--- src/rtl/mc_pkg.sv ---
// Shared types and default widths for the multicore run sequencer.
// State codes are visible on the state output, so they are fixed here.
package mc_pkg;

  typedef enum logic [2:0] {
    S_IDLE    = 3'd0,
    S_RX_IMEM = 3'd1,
    S_RX_DMEM = 3'd2,
    S_EXEC    = 3'd3,
    S_TX_DMEM = 3'd4,
    S_FINISH  = 3'd5,
    S_ERROR   = 3'd6
  } state_t;

  localparam int DEF_CORE_WORD = 12;
  localparam int DEF_DADDR_W   = 12;
  localparam int DEF_IADDR_W   = 8;

endpackage

--- src/rtl/mc_done_aggregator.sv ---
// Sticky per-core completion tracking and the all-enabled-done reduction.
// A done seen in the evaluation cycle itself counts toward completion.
module mc_done_aggregator #(
  parameter int NUM_CORES = 4
) (
  input  logic                 clk,
  input  logic                 rst,
  input  logic                 clear,
  input  logic [NUM_CORES-1:0] core_done,
  input  logic [NUM_CORES-1:0] core_enable,
  output logic                 all_done
);

  logic [NUM_CORES-1:0] done_seen;

  always_ff @(posedge clk) begin
    if (rst || clear) begin
      done_seen <= '0;
    end else begin
      done_seen <= done_seen | core_done;
    end
  end

  assign all_done = &(done_seen | core_done | ~core_enable);

endmodule

--- src/rtl/mc_run_sequencer.sv ---
// Job sequencer for the multicore top: load, execute, transmit, with
// memory port muxing, loop mode, timeout and a saturating cycle counter.
module mc_run_sequencer
  import mc_pkg::*;
#(
  parameter int          NUM_CORES      = 4,
  parameter int          CORE_WORD      = mc_pkg::DEF_CORE_WORD,
  parameter int          DADDR_W        = mc_pkg::DEF_DADDR_W,
  parameter int          IADDR_W        = mc_pkg::DEF_IADDR_W,
  parameter int          IWORD_W        = 8,
  parameter int          CNT_W          = 26,
  parameter int unsigned TIMEOUT_CYCLES = 0
) (
  input  logic                           clk,
  input  logic                           rst,
  input  logic                           go,
  input  logic                           loop_mode,
  input  logic [NUM_CORES-1:0]           core_enable,
  input  logic                           imem_rx_done,
  input  logic                           dmem_rx_done,
  input  logic                           dmem_tx_done,
  input  logic [NUM_CORES-1:0]           core_done,
  input  logic                           rx_byte_valid,
  output logic                           imem_rx_byte_valid,
  output logic                           dmem_rx_byte_valid,
  input  logic [DADDR_W-1:0]             uart_daddr,
  input  logic [NUM_CORES*CORE_WORD-1:0] uart_dwdata,
  input  logic                           uart_dwe,
  input  logic [DADDR_W-1:0]             core_daddr,
  input  logic [NUM_CORES*CORE_WORD-1:0] core_dwdata,
  input  logic                           core_dwe,
  output logic [DADDR_W-1:0]             dmem_addr,
  output logic [NUM_CORES*CORE_WORD-1:0] dmem_wdata,
  output logic                           dmem_we,
  input  logic [IADDR_W-1:0]             uart_iaddr,
  input  logic [IADDR_W-1:0]             core_iaddr,
  output logic [IADDR_W-1:0]             imem_addr,
  output logic                           core_start,
  output logic                           tx_start,
  output logic [2:0]                     state,
  output logic [CNT_W-1:0]               cycle_count,
  output logic                           count_valid,
  output logic                           timeout_err
);

  if (IWORD_W <= 0) begin : g_bad_iword
    $error("IWORD_W must be positive");
  end

  localparam logic [CNT_W-1:0] TO_LIMIT = CNT_W'(TIMEOUT_CYCLES);
  localparam bit               TO_EN    = (TIMEOUT_CYCLES != 0);

  state_t cur;
  state_t nxt;
  logic   all_done;
  logic   timeout_hit;
  logic   enter_exec;
  logic   leave_exec;

  assign state       = cur;
  assign enter_exec  = (cur == S_RX_DMEM) && (nxt == S_EXEC);
  assign leave_exec  = (cur == S_EXEC) && (nxt != S_EXEC);
  // cycle_count equals the EXEC cycle index until it saturates
  assign timeout_hit = TO_EN && (cycle_count == TO_LIMIT);

  mc_done_aggregator #(
    .NUM_CORES(NUM_CORES)
  ) u_done (
    .clk        (clk),
    .rst        (rst),
    .clear      (enter_exec),
    .core_done  (core_done),
    .core_enable(core_enable),
    .all_done   (all_done)
  );

  always_ff @(posedge clk) begin
    if (rst) begin
      cur <= S_IDLE;
    end else begin
      cur <= nxt;
    end
  end

  always_comb begin
    nxt = cur;
    case (cur)
      S_IDLE:    if (go) nxt = S_RX_IMEM;
      S_RX_IMEM: if (imem_rx_done) nxt = S_RX_DMEM;
      S_RX_DMEM: if (dmem_rx_done) nxt = S_EXEC;
      S_EXEC: begin
        if (all_done) nxt = S_TX_DMEM;
        else if (timeout_hit) nxt = S_ERROR;
      end
      S_TX_DMEM: begin
        if (dmem_tx_done) nxt = loop_mode ? S_RX_DMEM : S_FINISH;
      end
      S_FINISH,
      S_ERROR:   if (go) nxt = S_RX_IMEM;
      default:   nxt = S_IDLE;
    endcase
  end

  always_comb begin
    dmem_addr          = '0;
    dmem_wdata         = '0;
    dmem_we            = 1'b0;
    imem_addr          = '0;
    imem_rx_byte_valid = 1'b0;
    dmem_rx_byte_valid = 1'b0;
    case (cur)
      S_RX_IMEM: begin
        imem_addr          = uart_iaddr;
        imem_rx_byte_valid = rx_byte_valid;
      end
      S_RX_DMEM: begin
        dmem_addr          = uart_daddr;
        dmem_wdata         = uart_dwdata;
        dmem_we            = uart_dwe;
        dmem_rx_byte_valid = rx_byte_valid;
      end
      S_EXEC: begin
        dmem_addr  = core_daddr;
        dmem_wdata = core_dwdata;
        dmem_we    = core_dwe;
        imem_addr  = core_iaddr;
      end
      S_TX_DMEM: begin
        dmem_addr  = uart_daddr;
        dmem_wdata = uart_dwdata;
        dmem_we    = uart_dwe;
      end
      default: ;
    endcase
  end

  always_ff @(posedge clk) begin
    if (rst) begin
      core_start  <= 1'b0;
      tx_start    <= 1'b0;
      cycle_count <= '0;
      count_valid <= 1'b0;
      timeout_err <= 1'b0;
    end else begin
      core_start <= enter_exec;
      tx_start   <= (cur == S_EXEC) && (nxt == S_TX_DMEM);
      if (enter_exec) begin
        cycle_count <= '0;
        count_valid <= 1'b0;
      end else if (leave_exec) begin
        count_valid <= 1'b1;
      end else if (cur == S_EXEC && cycle_count != '1) begin
        cycle_count <= cycle_count + CNT_W'(1);
      end
      if (cur == S_EXEC && nxt == S_ERROR) begin
        timeout_err <= 1'b1;
      end else if ((cur == S_FINISH || cur == S_ERROR) && go) begin
        timeout_err <= 1'b0;
      end
    end
  end

endmodule

--- config.mk ---
export PLATFORM = asap7
export DESIGN_NAME = mc_run_sequencer
export DESIGN_NICKNAME = d
export VERILOG_FILES = /design/src/rtl/mc_pkg.sv /design/src/rtl/mc_done_aggregator.sv /design/src/rtl/mc_run_sequencer.sv
export SDC_FILE = /design/constraint.sdc
export NUM_CORES = 1
export LEC_CHECK = 0
export BUFFER_PORTS_ARGS = -buffer_cell BUFx2_ASAP7_75t_R
export CAP_MARGIN = 20
export CORE_MARGIN = 1.5
export CORE_UTILIZATION = 45
export CORNER = WC
export DETAILED_ROUTE_END_ITERATION = 7
export HOLD_SLACK_MARGIN = 15.0
export PLACE_DENSITY_LB_ADDON = 0.15
export SLEW_MARGIN = 20
export SYNTH_ARGS = -nofsm -noshare
export SYNTH_HDL_FRONTEND = slang
export SYNTH_SLANG_ARGS = --single-unit
--- constraint.sdc ---
# times in ps, capacitances in fF
create_clock -name clk -period 1030 [get_ports clk]
set_input_delay 206 -clock clk [delete_from_list [all_inputs] [get_ports clk]]
set_output_delay 206 -clock clk [all_outputs]
set_load 2 [all_outputs]
# Yosys cells after proc, flatten, opt, wreduce, memory -nomap -nowiden
# Index checks and enable logic that the tools add are counted.
# W data, S select, Z words.
# totals
reg_bits	37
inputBits	154
output_inout_bits	104
elab_cells	53
# op_classes
n_addsub	1
n_eq_ne	11
muxes	15
bitwise_logic	4
n_reduce_logical	15
# ops
op	n
$pmux W48 S2	1
$add A26 B1 Y26 const B	1
$ne A26 B26 Y1 const B	1
$pmux W12 S2	1
$mux W3	6
$pmux W8 S2	1
$eq A3 B3 Y1 const B	5
$pmux W3 S5	1
$eq A3 B2 Y1 const B	3
$or A4 B4 Y4	2
$logic_and A1 B1 Y1	6
$mux W1	4
$not A4 Y4	1
$reduce_and A4 Y1	1
$reduce_or A2 Y1	2
$eq A3 B1 Y1 const B	1
$logic_not A3 Y1	1
$ne A3 B2 Y1 const B	1
$reduce_or A3 Y1	1
$logic_or A1 B1 Y1	2
$pmux W1 S2	1
$reduce_and A2 Y1	1
$reduce_bool A2 Y1	1
$not A1 Y1	1

# Longest topological paths before layout
# Gate-level depths: netlist (run 1).
# depth
ltp_word	9
mapped_depth	10

# Hierarchy
# Synthesis (run 1) repeated with hierarchy kept, for this count alone.
# unflattened
cells_unflattened	399
hier_area_um2	43.959
# modules_own_cells
module	instances	cells_per_inst	area_each_um2	seq_area_each_um2
mc_run_sequencer	1	379	41.495	9.331
mc_done_aggregator	1	20	2.464	1.166

# Worst setup path after synthesis (run 1)
# OpenSTA, ideal clock, no wires.
# synth_path
path_type	reg2out
start	reg cur[0], in the netlist state[0]
end	out dmem_addr[0]
t_arrival_ps	346.5
required_ps	824.0
slack_ps	477.5
path_stages_with_launch	7
n_path_buf	3
path_cell_list	DFFHQNx1 -> INVx1 -> AND3x1 -> BUFx3 -> BUFx2 -> AO32x1 -> BUFx2
# synth_between
elab_chain_cells	3
# synth_rtl
element	line_no	text
from (decl)	mc_run_sequencer.sv:53	state_t cur;
from (signal assigned)	mc_run_sequencer.sv:81	cur <= nxt;
$eq A3 B2 Y1 / $eq A3 B3 Y1 (equally long branches)	mc_run_sequencer.sv:111	case (cur)
$reduce_or A2 Y1 (no line)	-	
$pmux W12 S2 (*)	mc_run_sequencer.sv:111	
to (decl)	mc_run_sequencer.sv:32	output logic [DADDR_W-1:0] dmem_addr,
# Every way passes the cells marked *; elsewhere a longest branch is shown, timed or not.

# Final worst setup path (run 1)
# layout_path
start	reg cur[0], in the netlist state[0]
end	out dmem_wdata[38]
# layout_between
elab_chain_cells	3
# layout_rtl
element	line_no	text
$eq A3 B2 Y1 / $eq A3 B3 Y1 (equally long branches)	mc_run_sequencer.sv:111	
$reduce_or A2 Y1 (no line)	-	
$pmux W48 S2 (*)	mc_run_sequencer.sv:111	
to (decl)	mc_run_sequencer.sv:33	output logic [NUM_CORES*CORE_WORD-1:0] dmem_wdata,
# Marks and branches as above.

==> tab_implementation.tex, run 1 <==
\begin{tabular}{lr}
\hline
Metric & Value \\
\hline
\multicolumn{2}{l}{\textbf{Timing}} \\
Setup TNS & 0 ps \\
Actual transition at the worst max-transition pin & 226 ps \\
Setup repair after global routing missed its margin & false \\
Worst clock skew & 9.16 ps \\
Final clock period utilization by the worst path & 75.7\% \\
Final number of hold-violating endpoints & 0 \\
Slew headroom & 29.5\% \\
Final number of setup-violating endpoints & 0 \\
Post-route minimum period & 780 ps \\
Least setup slack across all paths after layout & 250 ps \\
Maximum clock rate & 1280 MHz \\
Final Max Slew Viols & 0 \\
\multicolumn{2}{l}{\textbf{Logic synthesis}} \\
Number of flip-flops and latches in the synthesized netlist & 36 \\
Syn Area/Cell & 0.111 um2 \\
Synth Instances & 383 \\
Leading register cell type out of synthesis & DFFHQNx1 \\
Fraction of the yosys area taken by sequential cells & 24.6\% \\
Cell area after synthesis & 42.7 um2 \\
Synthesis Warnings & 1 \\
Share of Yosys cell area claimed by the top area cell type & 24.6\% \\
Total nets after synthesis & 537 \\
Synth area leaders & DFFHQNx1, AO32x1, BUFx2 \\
Library cell with the largest summed area after synthesis & DFFHQNx1 \\
Share of flip-flops with an asynchronous set or reset & 0\% \\
Synth unique cells & 33 \\
\multicolumn{2}{l}{\textbf{Min path}} \\
Endpoint, Worst Hold & u\_done.done\_seen[0] \\
Tightest Hold Check Type & reg2reg \\
Hold\_sp & u\_done.done\_seen[0] \\
Number of cells traversed by the worst hold path & 1 \\
\multicolumn{2}{l}{\textbf{Routing}} \\
Total Routed Length & 1490 um \\
Count of vias placed by the detailed router & 4416 \\
DRC viols & 0 \\
Average via count per standard cell & 7.02 \\
1st-iter DRT viols & 115 \\
Detailed-route wire length per cell & 2.37 um \\
TritonRoute pass-1 iters & 4 \\
ANT nets after route & 0 \\
\multicolumn{2}{l}{\textbf{Status}} \\
Run status & complete, no violations \\
\multicolumn{2}{l}{\textbf{Final layout}} \\
Share of post-route cells with drive strength above 1 & 59.9\% \\
Number of non-filler instances in the completed layout & 629 \\
Number of nets in the finished design & 712 \\
Count of fill cells added during filler insertion & 510 \\
Area of the multi-input gates & 23.2 um2 \\
Number of diodes added for antenna fixing & 0 \\
Synth-to-Final Area Change & 35.6\% \\
Most common cell after layout, fill and taps aside & BUFx2 \\
Leading cell types in the layout, fill and taps excluded & BUFx2, AO32x1, INVx1 \\
Area taken by flip-flops and latches & 10.5 um2 \\
\multicolumn{2}{l}{\textbf{Floorplanning}} \\
Die width & 12.7 um \\
Io pins & 258 \\
Starting density of the core & 46.5\% \\
Die Height & 12.7 um \\
Area of the die & 162 um2 \\
Core area & 91.9 um2 \\
Row count & 35 \\
\multicolumn{2}{l}{\textbf{Critical path}} \\
Cell with the largest stage delay on the worst path & DFFHQNx2 \\
Maximum fanout encountered on the critical timing path & 42 \\
Critical path start-end classification & reg2out \\
Cell-by-cell listing of the critical path & INVx1 -> AND3x1 -> BUFx2 -> AO32x1 -> BUFx2 \\
Arrival time worst endpoint & 574 ps \\
Capture instance of the worst register-to-register path & cycle\_count[13] \\
Kind of cell adding the most delay to the critical path & buffers and inverters \\
Start of the worst register-to-register path & state[0] \\
Buf+Inv Stages, Crit Path & 3 \\
Kind of end point of the critical path & output port \\
Setup slack of the worst register-to-register path & 403 ps \\
Largest stage delay on the critical path & 160 ps \\
Startpoint types & register \\
Most frequent CP cell & BUFx2 \\
R2r worst-path depth & 7 \\
Data required time of the worst path & 824 ps \\
\multicolumn{2}{l}{\textbf{Power and ir drop}} \\
Leakage power & 0.840 uW \\
Ratio of total power to cell area & 1810 nW/um2 \\
Peak supply drop & 823 uV \\
\multicolumn{2}{l}{\textbf{CTS}} \\
Htree depth & 2 \\
Cell at the root of the clock tree & BUFx2 \\
Post-CTS setup buffer count & 0 \\
CTS Hold Bufs & 0 \\
Clock tree from TritonCTS & built \\
Clock slew at reported path FFs & 53 ps \\
Clock network latency to the later pin of the worst-skew pair & 80 ps \\
CTS max path bufs & 2 \\
Cts bufs inserted & 5 \\
Resized cells post-CTS & 0 \\
Total clock sinks & 36 \\
\multicolumn{2}{l}{\textbf{Flow run}} \\
Number of maximum-capacitance constraint violations & 0 \\
\multicolumn{2}{l}{\textbf{Placed design}} \\
Number of port buffers & 256 \\
Pre-CTS setup slack & 354 ps \\
Final Wtd Congestion & 0.582 \\
Dpl cells & 618 \\
Half-perimeter wire length after detailed placement & 1250 um \\
\multicolumn{2}{l}{\textbf{GRT}} \\
Vias in the first global route & 4091 \\
Maximum number of pins on one net before global-route repair & 62 \\
Global-route wire length before repair & 2190 um \\
Congestion Overflow GR & 0 \\
Global router's overall resource usage & 10.5\% \\
\hline
\end{tabular}
synth_stat cells, types with 2 or more instances:
library cell and number:
BUFx2 89, AO32x1 61, INVx1 41, DFFHQNx1 36
AND2x2 19, XNOR2x2 14, AND3x1 13, AO21x1 12
OR3x1 11, AO22x1 9, OA21x2 9, AOI21x1 8
NOR2x1 8, OR4x1 7, OR2x2 5, AND4x2 4
NAND2x1 4, OA211x2 4, OAI21x1 4, AND5x1 3
NOR3x1 3, OR4x2 3, OR5x1 3, AO33x2 2
BUFx3 2, BUFx6f 2
worst register-to-register path: cells and delay by family (launching register included):
family	cells	stage delay, ps
buffers and inverters	2	153
and+or+nand+nor	3	163
DFF	1	160
AOI/OAI and AO/OA	1	78
xor gates and xnor gates	1	54
flip-flops by register name, summed over array words and instances, names as in the netlist:
name,count
cycle_count,26
u_done.done_seen,4
core_start,1
tx_start,1
state,3
count_valid,1
layout make-up:
| class | instances | share of cell area (%) |
|---|---|---|
| Multi-Input combinational cell | 210 | 40.1 |
| Timing Repair Buffer | 262 | 33.4 |
| Sequential cell | 36 | 18.2 |
| Tie cell | 1 | 0.0756 |
| Inverter | 42 | 3.20 |
| Clock buffer | 8 | 1.54 |
| Tap cell | 70 | 3.53 |
layer usage:
metal  part of all wire [%]  GRT usage, %  wire length (um)  vias to the layer above
M2                       35          22.2               526                     2132
M4                       17          7.78               254                      156
M3                       36          16.0               535                      442
M7                        0             0                 0                        -
M5                       12          6.85               176                        0
M1                        -             -                 -                     1686
M6                        0             0                 0                        0
kinds of logic after synthesis:
logic type	share of synthesized area (%)
compound gates	29.4
buf+inv	20.9
flops	24.6
other cells	0.102
xor+xnor	5.64
simple gates	19.3
through the flow:
step                      hold WS (ps)  utilization (%)  total power (uW)  cell area [um2]
final                             77.9             63.0               104             57.9
after global routing              82.6             63.0               108             57.9
after CTS                         78.2             62.5               104             57.4
after detailed placement          78.8             61.6              82.0             56.5
after global placement            76.7             61.6              81.7             56.5
after floorplan                   75.0                -              71.0             42.7
worst max path at each step:
stage,startpoint,end,slack [ps],depth (start not counted)
2_1_floorplan,state[0],dmem_addr[0],478,6
3_3_place_gp,state[0],dmem_wdata[35],361,5
3_5_place_dp,state[0],dmem_wdata[38],354,5
4_1_cts,state[0],dmem_wdata[38],257,5
5_1_grt,state[0],dmem_wdata[35],224,5
6_report,state[0],dmem_wdata[38],250,5
report_power, final:
| group | switching, uW | total [uW] | internal, uW | leakage, uW |
|---|---|---|---|---|
| sequential | 1.90 | 35.7 | 33.7 | 0.0931 |
| clock | 11.0 | 22.6 | 11.6 | 0.0151 |
| combinational | 21.7 | 46.2 | 23.8 | 0.732 |
Power figures use the tool's default switching activity.
==> inputs of run 2 (changes only) <==
CORE_UTILIZATION = 43   (was 45)
clock period = 820 ps   (was 1030 ps; I/O delays follow)
==> run 2 against run 1 <==
  * Flip-flop and latch count did not move
  * Highest routed layer unchanged
  * Register-to-register slack got worse by 130 ps
  * Sequential power rose by 24%
  * Final area barely moved
  * First-iteration DRC count rose by 11%
  * Critical path depth did not move
  * Largest cell class unchanged
==> tab_implementation.tex, run 2 (synthesis results as in run 1) <==
\begin{tabular}{lr}
\hline
Metric & Value \\
\hline
\multicolumn{2}{l}{\textbf{Final layout}} \\
Leading cell types in the layout, fill and taps excluded & BUFx2, AO32x1, INVx1 \\
Number of diodes added for antenna fixing & 0 (unchanged) \\
Most common cell after layout, fill and taps aside & BUFx2 \\
Synth-to-Final Area Change & 35.6\% (about the same) \\
Reg with most FFs & cycle\_count \\
Max FFs per register & 26 (unchanged) \\
Number of nets in the finished design & 712 (unchanged) \\
Layout Utilization & 59.9\% (-3.1 points) \\
Design area & 57.9 um2 (about the same) \\
Count of fill cells added during filler insertion & 552 (+8.2\%) \\
Share of post-route cells with drive strength above 1 & 59.9\% (unchanged) \\
\multicolumn{2}{l}{\textbf{Timing}} \\
Slew headroom & 30.5\% (+1.0 points) \\
Final Max Slew Viols & 0 (unchanged) \\
Setup TNS & 0 ps (unchanged) \\
Maximum clock rate & 1330 MHz \\
Final clock period utilization by the worst path & 91.7\% \\
Setup repair after global routing missed its margin & false \\
Post-route minimum period & 752 ps \\
Final number of setup-violating endpoints & 0 (unchanged) \\
Actual transition at the worst max-transition pin & 222 ps (-3.24 ps) \\
Worst clock skew & 9.00 ps (-0.163 ps) \\
Final number of hold-violating endpoints & 0 (unchanged) \\
\multicolumn{2}{l}{\textbf{Routing}} \\
DRC viols & 0 (unchanged) \\
ANT nets after route & 0 (unchanged) \\
M2 wire length & 481 um (-8.6\%) \\
Count of vias placed by the detailed router & 4404 (-0.27\%) \\
TritonRoute pass-1 iters & 4 (unchanged) \\
Detailed-route wire length per cell & 2.36 um (-0.65\%) \\
1st-iter DRT viols & 128 (+11\%) \\
Average via count per standard cell & 6.98 (-0.59\%) \\
Total Routed Length & 1490 um (-0.33\%) \\
Detailed-routed wire length on M4 & 277 um (+9.1\%) \\
M3 routed wirelength & 558 um (+4.3\%) \\
\multicolumn{2}{l}{\textbf{Floorplanning}} \\
Io pins & 258 (unchanged) \\
Core area & 96.6 um2 (+5.1\%) \\
Die Height & 13.0 um (+1.8\%) \\
Die width & 13.0 um (+1.8\%) \\
Starting density of the core & 44.2\% (-2.3 points) \\
Row count & 36 (+2.9\%) \\
Area of the die & 168 um2 (+3.5\%) \\
\multicolumn{2}{l}{\textbf{GRT}} \\
Global-route wire length before repair & 2150 um (-2.1\%) \\
Maximum number of pins on one net before global-route repair & 62 (unchanged) \\
Global router's overall resource usage & 9.97\% (-0.54 points) \\
GR Layer Usage M3 & 16.0\% (-0.046 points) \\
M2 GRT Util & 20.9\% (-1.3 points) \\
Vias in the first global route & 4016 (-1.8\%) \\
GR Util M4 & 7.72\% (-0.060 points) \\
Highest-utilization routing layer at the global route stage & M2 \\
Congestion Overflow GR & 0 (unchanged) \\
\multicolumn{2}{l}{\textbf{Critical path}} \\
Startpoint types & register \\
Data required time of the worst path & 656 ps (-168 ps) \\
Critical path start-end classification & reg2out \\
Kind of end point of the critical path & output port \\
Maximum fanout encountered on the critical timing path & 61 (+45\%) \\
Setup slack of the worst register-to-register path & 277 ps (-126 ps) \\
Arrival time worst endpoint & 588 ps (+14 ps) \\
\multicolumn{2}{l}{\textbf{Power and ir drop}} \\
Peak supply drop & 731 uV (-11\%) \\
Leakage power & 0.837 uW (-0.28\%) \\
Ratio of total power to cell area & 2170 nW/um2 (+20\%) \\
Post-layout total power & 126 uW (+20\%) \\
\multicolumn{2}{l}{\textbf{CTS}} \\
Clock slew at reported path FFs & 54 ps (about the same) \\
Clock tree from TritonCTS & built \\
CTS Hold Bufs & 0 (unchanged) \\
Cts bufs inserted & 5 (unchanged) \\
CTS max path bufs & 2 (unchanged) \\
Cell at the root of the clock tree & BUFx2 \\
Total clock sinks & 36 (unchanged) \\
Clock network latency to the later pin of the worst-skew pair & 79 ps (-2 ps) \\
Resized cells post-CTS & 0 (unchanged) \\
Htree depth & 2 (unchanged) \\
Post-CTS setup buffer count & 0 (unchanged) \\
\multicolumn{2}{l}{\textbf{Status}} \\
Run status & complete, no violations \\
\multicolumn{2}{l}{\textbf{Placed design}} \\
Half-perimeter wire length after detailed placement & 1250 um (-0.23\%) \\
Final Wtd Congestion & 0.569 (-2.1\%) \\
Number of port buffers & 256 (unchanged) \\
Placed inst area & 56.6 um2 (about the same) \\
\multicolumn{2}{l}{\textbf{Min path}} \\
Tightest Hold Check Type & reg2reg \\
\multicolumn{2}{l}{\textbf{Flow run}} \\
Number of maximum-capacitance constraint violations & 0 (unchanged) \\
\hline
\end{tabular}
-- run 2: final timing paths --
kind | cells past startpoint | endpoint | startpoint
worst min register to register | 1 | u_done.done_seen[3] | u_done.done_seen[3]
worst max register to register | 6 | cycle_count[13] | state[0]
worst max-delay path | 5 | dmem_wdata[24] | state[0]
worst min-delay path | 1 | u_done.done_seen[3] | u_done.done_seen[3]
-- run 2: critical path: stages (launching register included) --
cell and delay [ps]:
DFFHQNx2 143, INVx1 53, AND3x1 96, BUFx5 94, AO32x1 65, BUFx2 35
-- run 2: layer usage --
metal,share of wire [%],vias up
M1,-,1686
M2,32,2139
M3,38,417
M4,19,162
M5,11,0
M6,0,0
M7,0,-
-- run 2: final cells by class --
| class | count | area (um2) | area share [%] |
|---|---|---|---|
| Clock buffer | 7 | 0.598 | 1.03 |
| Tie cell | 1 | 0.0437 | 0.0756 |
| Tap cell | 72 | 2.10 | 3.63 |
| Sequential cell | 36 | 10.5 | 18.2 |
| Timing Repair Buffer | 262 | 19.5 | 33.7 |
| Clock inverter | 1 | 0.0729 | 0.126 |
| Multi-Input combinational cell | 210 | 23.2 | 40.1 |
| Inverter | 42 | 1.85 | 3.20 |
-- run 2: stage by stage --
stage / hold WS [ps] / setup slack (ps) / instances
2_1_floorplan: 75.0 / 310 / 383
3_3_place_gp: 76.5 / 183 / 619
3_5_place_dp: 78.7 / 174 / 619
4_1_cts: 78.1 / 79.3 / 627
5_1_grt: 79.4 / 42.7 / 631
6_report: 77.8 / 67.9 / 631
-- run 2: report_power, final --
group	total [uW]	switching [uW]	internal, uW	leakage [uW]
logic	58.8	27.7	30.4	0.735
registers	44.3	1.91	42.3	0.0931
clock network	22.5	13.7	8.74	0.00955
==> inputs of run 3 (changes only) <==
CORE_UTILIZATION = 45   (was 43)
clock period = 890 ps   (was 820 ps; I/O delays follow)
==> run 3 against run 2 <==
  * Critical path depth did not move
  * Clock-buffer cell count is the same
  * Non-clock buffer count is 2 lower
  * Largest cell class unchanged
==> tab_implementation.tex, run 3 (synthesis results as in run 1) <==
\begin{tabular}{lr}
\hline
Metric & Value \\
\hline
\multicolumn{2}{l}{\textbf{Status}} \\
Run status & complete, no violations \\
\multicolumn{2}{l}{\textbf{Placed design}} \\
Dpl cells & 617 (-0.32\%) \\
Number of port buffers & 256 (unchanged) \\
Half-perimeter wire length after detailed placement & 1270 um (+1.3\%) \\
Pre-CTS setup slack & 194 ps (+19.7 ps) \\
Final Wtd Congestion & 0.588 (+3.3\%) \\
\multicolumn{2}{l}{\textbf{Routing}} \\
1st-iter DRT viols & 137 (+7.0\%) \\
Count of vias placed by the detailed router & 4468 (+1.5\%) \\
Detailed-route wire length per cell & 2.40 um (+1.8\%) \\
Total Routed Length & 1510 um (+1.1\%) \\
ANT nets after route & 0 (unchanged) \\
DRC viols & 0 (unchanged) \\
Average via count per standard cell & 7.13 (+2.1\%) \\
TritonRoute pass-1 iters & 4 (unchanged) \\
\multicolumn{2}{l}{\textbf{Power and ir drop}} \\
Switching Fraction & 35.2\% (+0.73 points) \\
Peak supply drop & 698 uV (-4.5\%) \\
Internal power & 73.0 uW (-10\%) \\
Net load switching power & 40.1 uW (-7.3\%) \\
Ratio of total power to cell area & 1980 nW/um2 (-8.5\%) \\
Clock network fraction of total power & 17.2\% (-0.7 points) \\
Sequential share of power & 36.2\% (+0.9 points) \\
Comb pwr share & 46.6\% (-0.2 points) \\
Leakage power & 0.832 uW (-0.69\%) \\
\multicolumn{2}{l}{\textbf{Critical path}} \\
Critical path start-end classification & reg2out \\
Arrival time worst endpoint & 620 ps (+32 ps) \\
Maximum fanout encountered on the critical timing path & 60 (-1.6\%) \\
Data required time of the worst path & 712 ps (+56 ps) \\
Startpoint types & register \\
Kind of end point of the critical path & output port \\
\multicolumn{2}{l}{\textbf{Timing}} \\
Worst clock skew & 10.9 ps (+1.90 ps) \\
Setup TNS & 0 ps (unchanged) \\
Post-Route Hold Slack & 77.4 ps (-0.415 ps) \\
Final Max Slew Viols & 0 (unchanged) \\
Least setup slack across all paths after layout & 91.5 ps (+23.7 ps) \\
Actual transition at the worst max-transition pin & 224 ps (+1.82 ps) \\
Final clock period utilization by the worst path & 89.7\% \\
Final number of setup-violating endpoints & 0 (unchanged) \\
Post-route minimum period & 798 ps \\
Maximum clock rate & 1250 MHz \\
Final number of hold-violating endpoints & 0 (unchanged) \\
Setup repair after global routing missed its margin & false \\
Slew headroom & 30.0\% (-0.57 points) \\
\multicolumn{2}{l}{\textbf{Floorplanning}} \\
Die width & 12.7 um (-1.7\%) \\
Die Height & 12.7 um (-1.7\%) \\
Starting density of the core & 46.5\% (+2.3 points) \\
Core area & 91.9 um2 (-4.9\%) \\
Area of the die & 162 um2 (-3.4\%) \\
Io pins & 258 (unchanged) \\
Row count & 35 (-2.8\%) \\
\multicolumn{2}{l}{\textbf{Final layout}} \\
Reg with most FFs & cycle\_count \\
Most common cell after layout, fill and taps aside & BUFx2 \\
Leading cell types in the layout, fill and taps excluded & BUFx2, AO32x1, INVx1 \\
Number of non-filler instances in the completed layout & 627 (-0.63\%) \\
Number of nets in the finished design & 710 (-0.28\%) \\
Number of diodes added for antenna fixing & 0 (unchanged) \\
Max FFs per register & 26 (unchanged) \\
Synth-to-Final Area Change & 34.7\% \\
Share of post-route cells with drive strength above 1 & 59.8\% (-0.14 points) \\
\multicolumn{2}{l}{\textbf{GRT}} \\
Maximum number of pins on one net before global-route repair & 62 (unchanged) \\
Vias in the first global route & 4087 (+1.8\%) \\
Global router's overall resource usage & 10.6\% (+0.62 points) \\
Congestion Overflow GR & 0 (unchanged) \\
Global-route wire length before repair & 2220 um (+3.4\%) \\
\multicolumn{2}{l}{\textbf{CTS}} \\
Total clock sinks & 36 (unchanged) \\
Resized cells post-CTS & 0 (unchanged) \\
Clock slew at reported path FFs & 54 ps (about the same) \\
Htree depth & 2 (unchanged) \\
CTS max path bufs & 2 (unchanged) \\
CTS Hold Bufs & 0 (unchanged) \\
Clock network latency to the later pin of the worst-skew pair & 80 ps (about the same) \\
Post-CTS setup buffer count & 0 (unchanged) \\
Cell at the root of the clock tree & BUFx2 \\
Cts bufs inserted & 5 (unchanged) \\
Clock tree from TritonCTS & built \\
\multicolumn{2}{l}{\textbf{Min path}} \\
Tightest Hold Check Type & reg2reg \\
\multicolumn{2}{l}{\textbf{Flow run}} \\
Number of maximum-capacitance constraint violations & 0 (unchanged) \\
\hline
\end{tabular}
-- run 3: cell count changes in the layout (fill, tap and decap cells not counted), sizes merged --
cell,previous run,this run
BUF,269,267
-- run 3: worst max-delay path, stage by stage (launching register included) --
cell and delay [ps]:
DFFHQNx2 160, INVx1 61, AND3x1 103, BUFx5 99, AO32x1 62, BUFx2 37
-- run 3: routing by layer --
metal / vias up / wire [um] / GRT usage (%)
M4: 153 / 292 / 8.77
M3: 446 / 577 / 17.2
M2: 2187 / 483 / 21.3
M5: 0 / 151 / 5.72
M1: 1682 / - / -
M6: 0 / 0 / 0
M7: - / 0 / 0
-- run 3: layout make-up --
type / instances / area [um2]
clock buffers: 7 / 0.510
clock inverters: 1 / 0.102
fillers: 542 / 34.4
inverters: 42 / 1.85
multi-input cells: 210 / 23.2
flip-flops and latches: 36 / 10.5
well taps: 70 / 2.04
tie cells: 1 / 0.0437
repair buffers: 260 / 19.2
-- run 3: through the flow --
step	cell area (um2)	utilization [%]	power, uW
6_report	57.5	62.6	114
5_1_grt	57.5	62.6	118
4_1_cts	57.1	62.2	113
3_5_place_dp	56.5	61.5	94.9
3_3_place_gp	56.5	61.5	94.5
2_1_floorplan	42.7	-	82.1
-- run 3: final timing paths --
kind	startpoint	endpoint	slack (ps)	depth (start not counted)
worst max-delay path	state[0]	dmem_wdata[2]	92	5
worst min-delay path	u_done.done_seen[2]	u_done.done_seen[2]	77	1
worst min register to register	u_done.done_seen[2]	u_done.done_seen[2]	77	1
worst max register to register	state[0]	cycle_count[13]	315	6
-- run 3: power by group through the flow --
stage / combinational (uW) / clock (uW) / sequential (uW)
floorplan: 40.7 / 0 / 41.3
global placement: 51.6 / 0 / 42.9
detailed placement: 51.9 / 0 / 43.0
CTS: 52.1 / 19.7 / 41.3
global route: 55.5 / 21.0 / 41.5
finish: 53.1 / 19.6 / 41.3
